File: src/rtl/fifo_stream_tx_pkg.sv
// fifo_stream_tx_pkg
//  Shared types and helpers for the FIFO-to-AXI-Stream transmitter.
//  Contents:
//   state_t  transmitter FSM encoding (IDLE / RUN / STOP)
//   clog2()  ceiling log2, used to validate the beat counter width
package fifo_stream_tx_pkg;

   typedef enum logic [1:0] {
      ST_IDLE = 2'd0,
      ST_RUN  = 2'd1,
      ST_STOP = 2'd2
   } state_t;

   // Smallest r with 2**r >= value; value 0 or 1 gives 0.
   function automatic int unsigned clog2(input int unsigned value);
      int unsigned res;
      res = 0;
      while ((res < 31) && ((32'd1 << res) < value)) begin
         res = res + 1;
      end
      return res;
   endfunction

endpackage

File: src/rtl/fifo_stream_tx_if.sv
// fifo_stream_tx_if
//  Bundles the show-ahead FIFO read port and the AXI-Stream master port of
//  the transmitter.
//  Signals:
//   fifo_empty  FIFO empty flag
//   fifo_data   FIFO head word (valid while fifo_empty=0)
//   fifo_rd     pop strobe
//   m_tvalid / m_tready / m_tdata / m_tlast   AXI-Stream beat
//  Modports:
//   master  transmitter view (drives fifo_rd and the stream)
//   slave   environment view (FIFO + stream sink)
interface fifo_stream_tx_if #(
   parameter int unsigned DATA_WIDTH = 64
);

   logic                  fifo_empty;
   logic [DATA_WIDTH-1:0] fifo_data;
   logic                  fifo_rd;
   logic                  m_tvalid;
   logic                  m_tready;
   logic [DATA_WIDTH-1:0] m_tdata;
   logic                  m_tlast;

   modport master (
      input  fifo_empty,
      input  fifo_data,
      input  m_tready,
      output fifo_rd,
      output m_tvalid,
      output m_tdata,
      output m_tlast
   );

   modport slave (
      output fifo_empty,
      output fifo_data,
      output m_tready,
      input  fifo_rd,
      input  m_tvalid,
      input  m_tdata,
      input  m_tlast
   );

endinterface

File: src/rtl/fifo_stream_tx.sv
// fifo_stream_tx
//  Pops words from a show-ahead FIFO and sends them as an AXI-Stream master,
//  framing every BURST_LEN beats with TLAST. One registered output stage,
//  one beat per cycle, one cycle from pop to m_tdata.
//  Ports:
//   clk        clock, rising edge
//   reset      synchronous active-high reset
//   en         1 = transmit, 0 = stop at the next frame boundary
//   bus        FIFO read port + AXI-Stream master (fifo_stream_tx_if.master)
//   busy       FSM not in IDLE
//   frame_cnt  frames completed (TLAST handshakes) since reset, wrapping
module fifo_stream_tx
   import fifo_stream_tx_pkg::*;
#(
   parameter int unsigned DATA_WIDTH = 64,
   parameter int unsigned BURST_LEN  = 8,
   parameter int unsigned BEAT_W     = 3,
   parameter int unsigned CNT_W      = 16
) (
   input  logic                 clk,
   input  logic                 reset,
   input  logic                 en,
   fifo_stream_tx_if.master     bus,
   output logic                 busy,
   output logic [CNT_W-1:0]     frame_cnt
);

   localparam logic [BEAT_W-1:0] LAST_BEAT = BEAT_W'(BURST_LEN - 1);

   // Parameter sanity checks at elaboration
   if ((BURST_LEN < 2) || (BURST_LEN > 256)) begin : g_bad_burst_len
      $error("fifo_stream_tx: BURST_LEN must be in 2..256");
   end
   if (BEAT_W < clog2(BURST_LEN)) begin : g_bad_beat_w
      $error("fifo_stream_tx: BEAT_W too small for BURST_LEN");
   end

   state_t                  state_q;
   state_t                  state_d;
   logic [BEAT_W-1:0]       beat_cnt;
   logic                    tvalid_q;
   logic                    tlast_q;
   logic [DATA_WIDTH-1:0]   tdata_q;

   logic                    xfer;
   logic                    out_free;
   logic                    at_last;
   logic                    pop_ok;
   logic                    pop;

   // Handshake and pop qualification
   assign xfer     = tvalid_q & bus.m_tready;
   assign out_free = ~tvalid_q | bus.m_tready;
   assign at_last  = (beat_cnt == LAST_BEAT);
   assign pop_ok   = (state_q == ST_RUN) | ((state_q == ST_STOP) & (beat_cnt != '0));
   assign pop      = pop_ok & ~bus.fifo_empty & out_free;

   // Pop strobe is combinational; forced low while reset is held
   assign bus.fifo_rd  = pop & ~reset;
   assign bus.m_tvalid = tvalid_q;
   assign bus.m_tdata  = tdata_q;
   assign bus.m_tlast  = tlast_q;
   assign busy         = (state_q != ST_IDLE);

   // Next-state logic
   always_comb begin
      state_d = state_q;
      unique case (state_q)
         ST_IDLE: begin
            if (en) state_d = ST_RUN;
         end
         ST_RUN: begin
            if (!en) begin
               // A pop in this cycle opens a frame that must be completed
               if ((beat_cnt != '0) || pop) state_d = ST_STOP;
               else if (out_free)           state_d = ST_IDLE;
            end
         end
         ST_STOP: begin
            if (en)                                 state_d = ST_RUN;
            else if ((beat_cnt == '0) && out_free)  state_d = ST_IDLE;
         end
         default: state_d = ST_IDLE;
      endcase
   end

   // State, beat counter, output register and frame counter
   always_ff @(posedge clk) begin
      if (reset) begin
         state_q   <= ST_IDLE;
         beat_cnt  <= '0;
         tvalid_q  <= 1'b0;
         tdata_q   <= '0;
         tlast_q   <= 1'b0;
         frame_cnt <= '0;
      end else begin
         state_q <= state_d;
         if (pop) begin
            tdata_q  <= bus.fifo_data;
            tvalid_q <= 1'b1;
            tlast_q  <= at_last;
            beat_cnt <= at_last ? '0 : beat_cnt + BEAT_W'(1);
         end else if (xfer) begin
            tvalid_q <= 1'b0;
         end
         if (xfer && tlast_q) begin
            frame_cnt <= frame_cnt + CNT_W'(1);
         end
      end
   end

endmodule

File: src/flat_wrapper.sv
// flat-port wrapper written by rule: the top's interface ports become plain ports
module fifo_stream_tx_flat import fifo_stream_tx_pkg::*;
#(
   parameter int unsigned DATA_WIDTH = 64,
   parameter int unsigned BURST_LEN  = 8,
   parameter int unsigned BEAT_W     = 3,
   parameter int unsigned CNT_W      = 16
)
  (clk, reset, en, busy, frame_cnt, bus_fifo_empty, bus_fifo_data, bus_m_tready, bus_fifo_rd, bus_m_tvalid, bus_m_tdata, bus_m_tlast);
  fifo_stream_tx_if #(.DATA_WIDTH(DATA_WIDTH)) bus_i ();
  input  logic clk;
  input  logic reset;
  input  logic en;
  output logic busy;
  output logic [CNT_W-1:0] frame_cnt;
  input wire logic [$bits(bus_i.fifo_empty)-1:0] bus_fifo_empty;
  input wire logic [$bits(bus_i.fifo_data)-1:0] bus_fifo_data;
  input wire logic [$bits(bus_i.m_tready)-1:0] bus_m_tready;
  output wire logic [$bits(bus_i.fifo_rd)-1:0] bus_fifo_rd;
  output wire logic [$bits(bus_i.m_tvalid)-1:0] bus_m_tvalid;
  output wire logic [$bits(bus_i.m_tdata)-1:0] bus_m_tdata;
  output wire logic [$bits(bus_i.m_tlast)-1:0] bus_m_tlast;
  assign bus_i.fifo_empty = bus_fifo_empty;
  assign bus_i.fifo_data = bus_fifo_data;
  assign bus_i.m_tready = bus_m_tready;
  assign bus_fifo_rd = bus_i.fifo_rd;
  assign bus_m_tvalid = bus_i.m_tvalid;
  assign bus_m_tdata = bus_i.m_tdata;
  assign bus_m_tlast = bus_i.m_tlast;
  fifo_stream_tx #(.DATA_WIDTH(DATA_WIDTH), .BURST_LEN(BURST_LEN), .BEAT_W(BEAT_W), .CNT_W(CNT_W)) u_core (.clk(clk), .reset(reset), .en(en), .bus(bus_i), .busy(busy), .frame_cnt(frame_cnt));
endmodule
File: config.mk
export PLATFORM = asap7
export DESIGN_NAME = fifo_stream_tx_flat
export DESIGN_NICKNAME = d
export VERILOG_FILES = /design/src/rtl/fifo_stream_tx_pkg.sv /design/src/rtl/fifo_stream_tx_if.sv /design/src/rtl/fifo_stream_tx.sv /design/src/flat_wrapper.sv
export SDC_FILE = /design/constraint.sdc
export NUM_CORES = 1
export LEC_CHECK = 0
export BUFFER_PORTS_ARGS = -buffer_cell BUFx3_ASAP7_75t_R
export CELL_PAD_IN_SITES_DETAIL_PLACEMENT = 0
export CELL_PAD_IN_SITES_GLOBAL_PLACEMENT = 1
export CORE_MARGIN = 1.2
export CORE_UTILIZATION = 39
export CORNER = TC
export CTS_BUF_LIST = BUFx16f_ASAP7_75t_R
export DETAILED_ROUTE_END_ITERATION = 16
export PLACE_DENSITY_LB_ADDON = 0.3
export SYNTH_ARGS = -nofsm -noshare
export SYNTH_HDL_FRONTEND = slang
export SYNTH_SLANG_ARGS = --single-unit
File: constraint.sdc
# times in ps, capacitances in fF
create_clock -name clk -period 365 [get_ports clk]
set_input_delay 36.5 -clock clk [delete_from_list [all_inputs] [get_ports clk]]
set_output_delay 36.5 -clock clk [all_outputs]
set_load 2 [all_outputs]
; ---- Word level (Yosys, flattened, before mapping)
; Index checks and enable logic that the tools add are counted.
[classes]
add_sub_neg = 2
muxes = 10
n_bitwise = 10
n_reduce_logical = 9
n_eq_ne = 7
[op_table]
columns = op, count
row1 = $add 16x1->16 const B, 1
row2 = $mux 2, 6
row3 = $pmux 2 s3, 1
row4 = $and 1x1->1, 5
row5 = $ne 2x2->1 const B, 2
row6 = $reduce_and 4->1, 1
row7 = $reduce_bool 2->1, 2
row8 = $add 3x1->3 const B, 1
row9 = $eq 3x3->1 const B, 1
row10 = $logic_not 3->1, 1
row11 = $mux 3, 1
row12 = $ne 3x2->1 const B, 1
row13 = $ne 3x3->1 const B, 1
row14 = $not 1->1, 3
row15 = $reduce_bool 3->1, 1
row16 = $eq 2x1->1 const B, 1
row17 = $eq 2x2->1 const B, 1
row18 = $logic_and 1x1->1, 2
row19 = $logic_not 2->1, 1
row20 = $mux 1, 2
row21 = $or 1x1->1, 2
row22 = $logic_or 1x1->1, 1
[totals]
word_cells = 44
in_bits = 69
regBits = 87
output_inout_bits = 84

; ---- Longest topological paths before layout
; Gate-level depths: netlist of the first run.
[depth]
word_depth = 9
ltp_mapped = 7
mapped_depth_nobuf = 5

; ---- Worst setup path after synthesis of the first run
; Ideal clock, no wire load.
[synth_timing]
path_type = reg2reg
from = register u_core.beat_cnt[0]
to = register u_core.beat_cnt[2]
synth_period_minus_slack_ps = 272.4
path_buffers = 2
setup_slack_ps = 92.6
setup_ps = 20.2
arrival_ps = 252.2
stages_incl_launch_ff = 8
required_ps = 344.8
path_cell_list = DFFHQNx1 > AND3x2 > OR3x1 > AO221x2 > BUFx12f > BUFx12f > OAI21x1 > AND3x2
[synth_via]
elab_chain_len = 5
elab_cells_between_ends = 8
cone_classes = 1 x add/sub / 1 x eq/ne / 1 x mux / 4 x bitwise / 1 x reduce/logical
[synth_lines]
columns = element, line_no
row1 = "start, declared", fifo_stream_tx.sv:40  ; logic [BEAT_W-1:0] beat_cnt;
row2 = "start signal, assigned", fifo_stream_tx.sv:102  ; beat_cnt <= at_last ? '0 : beat_cnt + BEAT_W'(1);
row3 = $reduce_bool 3->1, fifo_stream_tx.sv:55  ; assign pop_ok = (state_q == ST_RUN) | ((state_q == ST_STOP) & (beat_cnt != '0));
row4 = $and 1x1->1, fifo_stream_tx.sv:55
row5 = $or 1x1->1, fifo_stream_tx.sv:55
row6 = $and 1x1->1 (2 in a row), fifo_stream_tx.sv:56  ; assign pop = pop_ok & ~bus.fifo_empty & out_free;
; Parallel ways exist; a longest one is shown, timed or not.
; A chain may end at the register's enable or synchronous reset.

; ---- Worst setup path after layout of the first run
[layout_timing]
from = register u_core.beat_cnt[0]
to = output bus_fifo_rd
[layout_via]
elab_chain_len = 6
[layout_lines]
columns = element, line_no
row1 = $reduce_bool 3->1, fifo_stream_tx.sv:55
row2 = $and 1x1->1, fifo_stream_tx.sv:55
row3 = $or 1x1->1, fifo_stream_tx.sv:55
row4 = $and 1x1->1 (2 in a row), fifo_stream_tx.sv:56
row5 = $and 1x1->1, fifo_stream_tx.sv:59  ; assign bus.fifo_rd = pop & ~reset;
row6 = "end, declared", flat_wrapper.sv:19  ; output wire logic [$bits(bus_i.fifo_rd)-1:0] bus_fifo_rd;
; No other way between the ends.

==> flow_summary_export.csv, run 1 <==
group,metric,value,unit
status,outcome,"finished clean",
floorplan,initial_core_util,0.397,
finish,seq_area,25.4,µm²
placed_design,numPortBuffers,152,
floorplan,rows,43,
finish,drive_above_1_share,0.472,
critical_path,critPathMaxFanout,43,
timing,setup_slack,20.0,ps
placed_design,dpl_worst_slack,65.9,ps
run,cap_violations,0,
placed_design,dp_hpwl,838,µm
logic_synthesis,syn_area,54.0,µm²
floorplan,fp.dieH,14.2,µm
critical_path,critPathRequiredTime,329,ps
finish,n_fill_cell,707,
drt,firstDrtPassIters,2,
logic_synthesis,yosysSeqAreaShare,0.469,
timing,tns,0,ps
clocking,tritoncts,"done",
timing,skew,3.67,ps
logic_synthesis,synth_cell_types,25,
timing,relSlewSlack,0.568,
logic_synthesis,yosysTopAreaCell,"DFFHQNx1",
clocking,cts_setup_buffers,0,
finish,multiInputGateArea,21.5,µm²
logic_synthesis,yosys-top-cells-area,"DFFHQNx1 (47%), OA211x2 (14%), NAND2x1 (11%), INVx1 (7.0%), BUFx12f (3.4%)",
timing,min_period,345,ps
clocking,clk_path_buf_depth,2,
drt,drc,0,
floorplan,die_w,14.2,µm
timing,rsz0062_at_grt,"false",
timing,setup_viol,0,
placed_design,gp_congestion,0.545,
floorplan,ios,153,
finish,layout_commonest_cell,"BUFx3",
critical_path,end_kind,"output pin",
logic_synthesis,ys_warn_count,1,
clocking,clockRootBuffer,"BUFx16f",
logic_synthesis,synth.top_cell.area_share,0.469,
finish,diodes,0,
logic_synthesis,ys_seq_elements,87,
logic_synthesis,synth_cells,406,
timing,hold_viol,0,
worst_hold_path,hold_class,"in -> reg",
timing,max_slew.worst_pin.slew,138,ps
drt,ant_nets,0,
timing,fmax,2900,MHz
power_and_ir_drop,pwr_density_cell,9750,nW/µm²
finish,most-common-layout-cells,"BUFx3 (155), INVx1 (88), DFFHQNx1 (87)",
clocking,clock_latency,48,ps
timing,slew_viol_final,0,
global_routing,grt_max_degree,68,
floorplan,die_area,201,µm²
drt,initialDrtViolationCount,71,
global_routing,grt_pass1_vias,3704,
clocking,cts_hold_buf,0,
clocking,cts_resized,0,
global_routing,gr-usage-all-layers,0.0680,
logic_synthesis,synth_fp_nets,475,
critical_path,r2r_slack,63,ps
floorplan,core-area,136,µm²
clocking,clk_pin_slew,11,ps
clocking,cts_made_buffers,9,
logic_synthesis,avgSynthCellArea,0.133,µm²
global_routing,gr-total-overflow,0,
clocking,cts_sinks,87,
critical_path,crit_type,"reg -> out",
drt,num_vias,3838,
drt,drt_wl_total,1110,µm
timing,timing.final.crit_share,0.945,
finish,area_growth,30.1,%
global_routing,grt_pass1_wl,1740,µm
drt,wire_per_inst,1.73,µm
power_and_ir_drop,p_leak,72.3,nW
drt,viasPerCell,6.01,
critical_path,critPathLaunchType,"register",
finish,nets,618,
power_and_ir_drop,vdd_drop_max,3.81,mV
clocking,h-tree-depth,3,
critical_path,arrival,308,ps
## final cells by class
type,instances,share of cell area
inverter,87,0.0543
sequential,87,0.361
clock buffer,9,0.0410
clock inverter,6,0.00518
tap,86,0.0357
timing repair buffer,157,0.197
multi-input combinational,207,0.306
## worst max-delay path, cell delays in order, from the launching register on
cell      delay [ps]
DFFHQNx1          70
AND3x2            43
OR3x1             19
AO221x2           35
BUFx6f            39
NOR2x1            20
BUFx3             23
## synth_stat cells
cell type  instances
AND2x2             8
AND2x4             2
AND3x1             8
AND3x2             2
AND5x1             1
AO21x1             2
AO221x2            1
AOI211x1           1
AOI21x1            3
BUFx12f            7
BUFx2              9
BUFx3              7
BUFx4f             2
DFFHQNx1          87
INVx1             87
NAND2x1           68
NOR2x1             2
OA211x2           65
OA21x2             2
OAI21x1            9
OR2x2              6
OR3x1             12
OR4x1              6
XNOR2x1            5
XNOR2x2            4
## power breakdown
group	switching (W)	total (W)	internal, W	leakage (nW)
Sequential	0.00000935	0.000312	0.000303	19.3
Clock	0.000112	0.000285	0.000173	4.94
Combinational	0.0000375	0.0000881	0.0000505	48.1
Total	0.000159	0.000686	0.000527	72.3
## sequential cells by signal, summed over array words and instances (netlist names)
name / count
u_core.bus.m_tdata: 64
u_core.beat_cnt: 3
u_core.frame_cnt: 16
u_core.bus.m_tvalid: 1
u_core.state_q: 2
u_core.bus.m_tlast: 1
## per-stage QoR
step | instance area [µm²] | cells | hold WS (ps) | util | total power (W)
2_1_floorplan | 54.0 | 406 | 31.2 | - | 0.000374
3_3_place_gp | 67.1 | 624 | 54.5 | 0.493 | 0.000407
3_5_place_dp | 67.1 | 624 | 54.8 | 0.493 | 0.000408
4_1_cts | 70.3 | 639 | 2.75 | 0.517 | 0.000692
5_1_grt | 70.3 | 639 | 3.82 | 0.517 | 0.000705
6_report | 70.3 | 639 | 4.34 | 0.517 | 0.000686
## final timing paths
| kind | from | to | cells after the start |
|---|---|---|---|
| worst min-delay path | reset | u_core.bus.m_tvalid$_SDFFE_PP0P_ | 2 |
| worst min register to register | u_core.frame_cnt[14]$_SDFFE_PP0P_ | u_core.frame_cnt[14]$_SDFFE_PP0P_ | 2 |
| worst max register to register | u_core.beat_cnt[0]$_SDFFE_PP0P_ | u_core.bus.m_tdata[23]$_SDFFE_PP0P_ | 6 |
| worst max-delay path | u_core.beat_cnt[0]$_SDFFE_PP0P_ | bus_fifo_rd | 6 |
## routing by layer
layer	wire length, µm	global-route usage
M6	0	0
M2	454	0.154
M7	0	0
M3	445	0.113
M4	107	0.0279
M5	96	0.0439
## logic make-up after synthesis
logic type,share of synthesized area
buffers and inverters,0.132
DFF,0.469
AOI/OAI and AO/OA,0.179
and+or+nand+nor,0.191
xor gates and xnor gates,0.0281
Note: power is estimated with default switching activity, not from simulation.
==> run 2: changes to the inputs <==
--- a/config.mk
+++ b/config.mk
@@ -5,11 +5,12 @@
 export SDC_FILE = /design/constraint.sdc
 export NUM_CORES = 1
 export LEC_CHECK = 0
+export ABC_AREA = 1
 export BUFFER_PORTS_ARGS = -buffer_cell BUFx3_ASAP7_75t_R
 export CELL_PAD_IN_SITES_DETAIL_PLACEMENT = 0
 export CELL_PAD_IN_SITES_GLOBAL_PLACEMENT = 1
 export CORE_MARGIN = 1.2
-export CORE_UTILIZATION = 39
+export CORE_UTILIZATION = 40
 export CORNER = TC
 export CTS_BUF_LIST = BUFx16f_ASAP7_75t_R
 export DETAILED_ROUTE_END_ITERATION = 16
==> run 2 against run 1 <==
Net effect:
- global-route usage fell by 0.14 points
- combinational power rose by 130%
- cell count rose by 17%
- critical path type unchanged
==> flow_summary_export.csv, run 2 <==
group,metric,value,unit
logic_synthesis,synth_cells,509,
logic_synthesis,yosysMostFrequentCell,"INVx1",
drt,ant_nets,0,
timing,hold_viol,0,
placed_design,dp_hpwl,942,µm
floorplan,ios,153,
timing,timing.final.crit_share,0.928,
floorplan,rows,45,
global_routing,grt-busiest-layer,"M2",
timing,whs,5.25,ps
timing,skew,4.52,ps
run,cap_violations,0,
power_and_ir_drop,p_comb_frac,0.235,
logic_synthesis,syn_area,62.2,µm²
placed_design,numPortBuffers,152,
critical_path,arrival,302,ps
finish,most-common-layout-cells,"INVx1 (157), BUFx3 (155), DFFHQNx1 (87)",
timing,rsz0062_at_grt,"false",
finish,largest_reg_flops,64,
finish,drive_above_1_share,0.302,
timing,slew_viol_final,0,
floorplan,fp.dieH,14.9,µm
critical_path,critPathRequiredTime,329,ps
global_routing,grt_util_m4,0.0339,
logic_synthesis,synth.top_cell.area_share,0.408,
power_and_ir_drop,power_frac_clock,0.359,
critical_path,worstRegToRegCells,6,
critical_path,crit_type,"reg -> out",
critical_path,critPathLaunchType,"register",
finish,layout_commonest_cell,"INVx1",
placed_design,gp_congestion,0.526,
power_and_ir_drop,pwr_density_cell,10800,nW/µm²
clocking,cts_hold_buf,0,
drt,num_vias,4172,
clocking,cts_setup_buffers,0,
global_routing,gr-usage-all-layers,0.0666,
logic_synthesis,synth_cell_types,22,
critical_path,end_kind,"output pin",
drt,firstDrtPassIters,2,
global_routing,grt_pass1_vias,4128,
power_and_ir_drop,p_sw,0.000240,W
global_routing,gr-total-overflow,0,
power_and_ir_drop,cell_internal_pwr,0.000611,W
drt,viasPerCell,5.57,
worst_hold_path,hold_class,"in -> reg",
global_routing,grt_pass1_wl,1920,µm
clocking,cts_made_buffers,9,
timing,max_slew.worst_pin.slew,138,ps
clocking,clockRootBuffer,"BUFx16f",
critical_path,critPathMaxFanout,39,
drt,wire_per_inst,1.55,µm
timing,min_period,339,ps
clocking,tritoncts,"done",
global_routing,grt_max_degree,60,
clocking,cts_sinks,87,
logic_synthesis,synth_commonest_cells,"INVx1 (156), DFFHQNx1 (87), OAI21x1 (74)",
clocking,h-tree-depth,3,
drt,drt_wl_total,1160,µm
critical_path,cpPeakStageDelay,71,ps
worst_hold_path,holdPathStages,3,
logic_synthesis,synth_async_sr_flop_share,0,
global_routing,grt_use_m3,0.121,
worst_hold_path,holdCritStartpoint,"bus_fifo_data[3]",
critical_path,path_cells,"NOR2x2 > OR2x2 > AOI21x1 > BUFx6f > AND2x2 > BUFx3",
clocking,cts_resized,0,
drt,drc,0,
floorplan,die_area,221,µm²
logic_synthesis,avgSynthCellArea,0.122,µm²
status,outcome,"finished clean",
clocking,clk_path_buf_depth,2,
power_and_ir_drop,p_leak,74.7,nW
logic_synthesis,ys_seq_elements,87,
logic_synthesis,synth_fp_nets,578,
finish,nets,723,
floorplan,initial_core_util,0.412,
timing,relSlewSlack,0.568,
clocking,clk_pin_slew,12,ps
floorplan,core-area,151,µm²
logic_synthesis,yosysSeqAreaShare,0.408,
logic_synthesis,ys.flop_type,"DFFHQNx1",
global_routing,m2_usage,0.143,
drt,initialDrtViolationCount,65,
logic_synthesis,ys_warn_count,1,
finish,area_growth,26.7,%
finish,diodes,0,
power_and_ir_drop,vdd_drop_max,3.45,mV
timing,fmax,2950,MHz
critical_path,r2r_slack,71,ps
clocking,clock_latency,49,ps
critical_path,cp_slowest_cell,"DFFHQNx1",
power_and_ir_drop,p_sw_frac,0.282,
logic_synthesis,yosys-top-cells-area,"DFFHQNx1 (41%), OAI21x1 (14%), AOI21x1 (14%), INVx1 (11%), NOR2x1 (4.2%)",
floorplan,die_w,14.9,µm
timing,setup_viol,0,
logic_synthesis,yosysTopAreaCell,"DFFHQNx1",
timing,tns,0,ps
critical_path,worstReg2RegStart,"u_core.bus.m_tvalid$_SDFFE_PP0P_",
worst_hold_path,hold_end,"u_core.bus.m_tdata[3]$_SDFFE_PP0P_",
critical_path,r2r_end,"u_core.bus.m_tdata[33]$_SDFFE_PP0P_",
power_and_ir_drop,p_seq_frac,0.406,
[run 2: final cells by class]
| cell class | instances | area, µm² |
|---|---|---|
| fillers | 843 | 72.1 |
| multi-input cells | 239 | 26.1 |
| flip-flops and latches | 87 | 25.4 |
| repair buffers | 159 | 14.2 |
| inverters | 158 | 6.97 |
| clock buffers | 10 | 3.21 |
| well taps | 90 | 2.62 |
| clock inverters | 6 | 0.321 |
[run 2: worst max-delay path, delay by kind of cell (launching register included)]
| family | cells | cell delay, ps |
|---|---|---|
| and+or+nand+nor | 3 | 87 |
| DFF | 1 | 71 |
| buffers and inverters | 2 | 65 |
| AOI/OAI and AO/OA | 1 | 24 |
[run 2: worst max-delay path by stage]
stage / end / slack [ps] / from
floorplan: bus_fifo_rd / 120 / u_core.bus.m_tvalid$_SDFFE_PP0P_
global placement: bus_fifo_rd / 79 / u_core.bus.m_tvalid$_SDFFE_PP0P_
detailed placement: u_core.bus.m_tdata[32]$_SDFFE_PP0P_ / 76 / u_core.bus.m_tvalid$_SDFFE_PP0P_
CTS: bus_fifo_rd / 23 / u_core.bus.m_tvalid$_SDFFE_PP0P_
global route: bus_fifo_rd / 14 / u_core.bus.m_tvalid$_SDFFE_PP0P_
finish: bus_fifo_rd / 26 / u_core.bus.m_tvalid$_SDFFE_PP0P_
[run 2: power groups by stage]
| stage | Combinational [W] | Clock, W | Sequential (W) |
|---|---|---|---|
| after CTS | 0.000204 | 0.000310 | 0.000346 |
| after global placement | 0.000201 | 0 | 0.000352 |
| after detailed placement | 0.000203 | 0 | 0.000353 |
| final | 0.000200 | 0.000306 | 0.000345 |
| after global routing | 0.000213 | 0.000320 | 0.000346 |
| after floorplan | 0.000153 | 0 | 0.000352 |
[run 2: layer usage]
| metal | wire (µm) | up-vias | share of wire |
|---|---|---|---|
| M5 | 65 | 0 | 0.056 |
| M6 | 0 | 0 | 0 |
| M4 | 117 | 78 | 0.10 |
| M7 | 0 | - | 0 |
| M1 | - | 1808 | - |
| M3 | 498 | 219 | 0.43 |
| M2 | 480 | 2067 | 0.41 |
[run 2: per-stage QoR]
| step | setup WS (ps) | area [µm²] | total power, W | util | instances |
|---|---|---|---|---|---|
| 6_report | 26.2 | 78.8 | 0.000851 | 0.522 | 749 |
| 5_1_grt | 14.4 | 78.8 | 0.000879 | 0.522 | 749 |
| 3_5_place_dp | 76.1 | 75.3 | 0.000556 | 0.499 | 733 |
| 2_1_floorplan | 120 | 62.2 | 0.000505 | - | 509 |
| 3_3_place_gp | 78.8 | 75.3 | 0.000553 | 0.499 | 733 |
| 4_1_cts | 23.1 | 78.8 | 0.000859 | 0.522 | 749 |
[run 2: cells by family after synthesis]
kind of cell	share of synthesized area
AND/OR/NAND/NOR	0.126
flip-flops	0.408
AO/OA/AOI/OAI	0.291
buffers and inverters	0.172
XOR/XNOR	0.00258
==> run 3: changes to the inputs <==
--- a/config.mk
+++ b/config.mk
@@ -15,6 +15,7 @@
 export CTS_BUF_LIST = BUFx16f_ASAP7_75t_R
 export DETAILED_ROUTE_END_ITERATION = 16
 export PLACE_DENSITY_LB_ADDON = 0.3
+export RECOVER_POWER = 50
 export SYNTH_ARGS = -nofsm -noshare
 export SYNTH_HDL_FRONTEND = slang
 export SYNTH_SLANG_ARGS = --single-unit
==> run 3 against run 2 <==
Net effect:
- cell count stayed put
- first-iteration DRC count is 4.6% higher
- clock power hardly changed
- wire length stayed put
- largest cell class unchanged
==> flow_summary_export.csv, run 3 (synthesis results as in run 2) <==
group,metric,value,unit
status,outcome,"finished clean",
global_routing,grt_pass1_vias,4128,
power_and_ir_drop,p_comb_frac,0.226,
finish,largest_reg_flops,64,
global_routing,grt_max_degree,60,
power_and_ir_drop,cell_internal_pwr,0.000602,W
global_routing,gr-usage-all-layers,0.0666,
finish,final_area,77.6,µm²
global_routing,gr-total-overflow,0,
global_routing,grt_pass1_wl,1920,µm
timing,setup_viol,0,
placed_design,gp_congestion,0.526,
clocking,clk_path_buf_depth,2,
timing,setup_slack,25.9,ps
power_and_ir_drop,power,0.000841,W
timing,hold_viol,0,
timing,timing.final.crit_share,0.929,
power_and_ir_drop,pwr_density_cell,10800,nW/µm²
clocking,clk_pin_slew,12,ps
finish,drive_above_1_share,0.302,
drt,num_vias,4181,
placed_design,numPortBuffers,152,
clocking,clockRootBuffer,"BUFx16f",
worst_hold_path,hold_class,"in -> reg",
drt,drt-m2-wl,481,µm
timing,whs,5.26,ps
run,cap_violations,0,
critical_path,path_cells,"NOR2x2 > OR2x2 > AOI21x1 > BUFx6f > AND2x2 > BUFx3",
finish,nets,723,
power_and_ir_drop,p_sw,0.000239,W
clocking,h-tree-depth,3,
critical_path,cp_slowest_cell,"DFFHQNx1",
clocking,cts_sinks,87,
placed_design,place_area,75.3,µm²
floorplan,rows,45,
critical_path,end_kind,"output pin",
finish,n_fill_cell,886,
drt,wire_per_inst,1.55,µm
drt,initialDrtViolationCount,68,
critical_path,arrival,303,ps
drt,viasPerCell,5.58,
timing,min_period,339,ps
clocking,cts_hold_buf,0,
power_and_ir_drop,p_leak,70.0,nW
timing,max_slew.worst_pin.slew,138,ps
drt,route.m3.wl,499,µm
timing,tns,0,ps
clocking,tritoncts,"done",
clocking,cts_setup_buffers,0,
floorplan,ios,153,
finish,layout_commonest_cell,"INVx1",
power_and_ir_drop,p_seq_frac,0.411,
critical_path,critPathTopFamily,"simple AND/OR/NAND/NOR gates",
finish,seq_area,25.4,µm²
finish,diodes,0,
timing,relSlewSlack,0.568,
power_and_ir_drop,power_frac_clock,0.363,
placed_design,dpl_worst_slack,76.1,ps
critical_path,cp.buffers_inverters,2,
clocking,cts_made_buffers,9,
finish,multiInputGateArea,26.1,µm²
drt,m4_length,116,µm
critical_path,critPathLaunchType,"register",
timing,skew,4.79,ps
floorplan,fp.dieH,14.9,µm
floorplan,die_area,221,µm²
critical_path,r2r_slack,71,ps
timing,slew_viol_final,0,
critical_path,cpPeakStageDelay,71,ps
critical_path,critPathRequiredTime,329,ps
placed_design,dp_hpwl,942,µm
drt,firstDrtPassIters,2,
drt,drt_wl_total,1160,µm
power_and_ir_drop,p_sw_frac,0.284,
floorplan,die_w,14.9,µm
drt,ant_nets,0,
clocking,clock_latency,49,ps
power_and_ir_drop,vdd_drop_max,3.44,mV
timing,fmax,2950,MHz
clocking,cts_resized,0,
critical_path,crit_type,"reg -> out",
finish,area_growth,24.8,%
floorplan,initial_core_util,0.412,
floorplan,core-area,151,µm²
timing,rsz0062_at_grt,"false",
finish,most-common-layout-cells,"INVx1 (157), DFFHQNx1 (87), BUFx2 (82)",
drt,drc,0,
critical_path,critPathMaxFanout,39,
-- run 3: cell count changes in the layout (fill, tap and decap cells not counted) --
cell	change
BUFx3	-82
BUFx2	+82
-- run 3: final timing paths --
| kind | from | endpoint | cells past startpoint |
|---|---|---|---|
| worst max-delay path | u_core.bus.m_tvalid$_SDFFE_PP0P_ | bus_fifo_rd | 6 |
| worst min-delay path | bus_fifo_data[3] | u_core.bus.m_tdata[3]$_SDFFE_PP0P_ | 3 |
| worst max register to register | u_core.bus.m_tvalid$_SDFFE_PP0P_ | u_core.bus.m_tdata[33]$_SDFFE_PP0P_ | 6 |
| worst min register to register | u_core.frame_cnt[3]$_SDFFE_PP0P_ | u_core.frame_cnt[3]$_SDFFE_PP0P_ | 1 |
-- run 3: power groups by stage --
| stage | registers, W | clock network, W | logic, W |
|---|---|---|---|
| 2_1_floorplan | 0.000352 | 0 | 0.000153 |
| 3_3_place_gp | 0.000352 | 0 | 0.000201 |
| 3_5_place_dp | 0.000353 | 0 | 0.000203 |
| 4_1_cts | 0.000346 | 0.000310 | 0.000204 |
| 5_1_grt | 0.000346 | 0.000320 | 0.000202 |
| 6_report | 0.000345 | 0.000306 | 0.000190 |
-- run 3: area by class of cell --
cell class,count,area share
timing repair buffer,159,0.168
inverter,158,0.0898
multi-input combinational,239,0.336
sequential,87,0.327
clock buffer,10,0.0413
tap,90,0.0338
clock inverter,6,0.00413
-- run 3: metrics by stage --
stage	instances	util
3_3_place_gp	733	0.499
6_report	749	0.514
2_1_floorplan	509	-
3_5_place_dp	733	0.499
5_1_grt	749	0.514
4_1_cts	749	0.522
-- run 3: worst reg2reg max path: cells and delay by family, from the launching register on --
kind                   cells  stage delay [ps]
AOI/OAI and AO/OA          3               78
buffers and inverters      1               72
DFF                        1               71
and+or+nand+nor            2               54
-- run 3: routing by layer --
layer / up-vias / track usage / part of all wire
M7: - / 0 / 0
M6: 0 / 0 / 0
M5: 0 / 0.0304 / 0.055
M4: 78 / 0.0339 / 0.10
M3: 209 / 0.121 / 0.43
M2: 2086 / 0.143 / 0.41
M1: 1808 / - / -
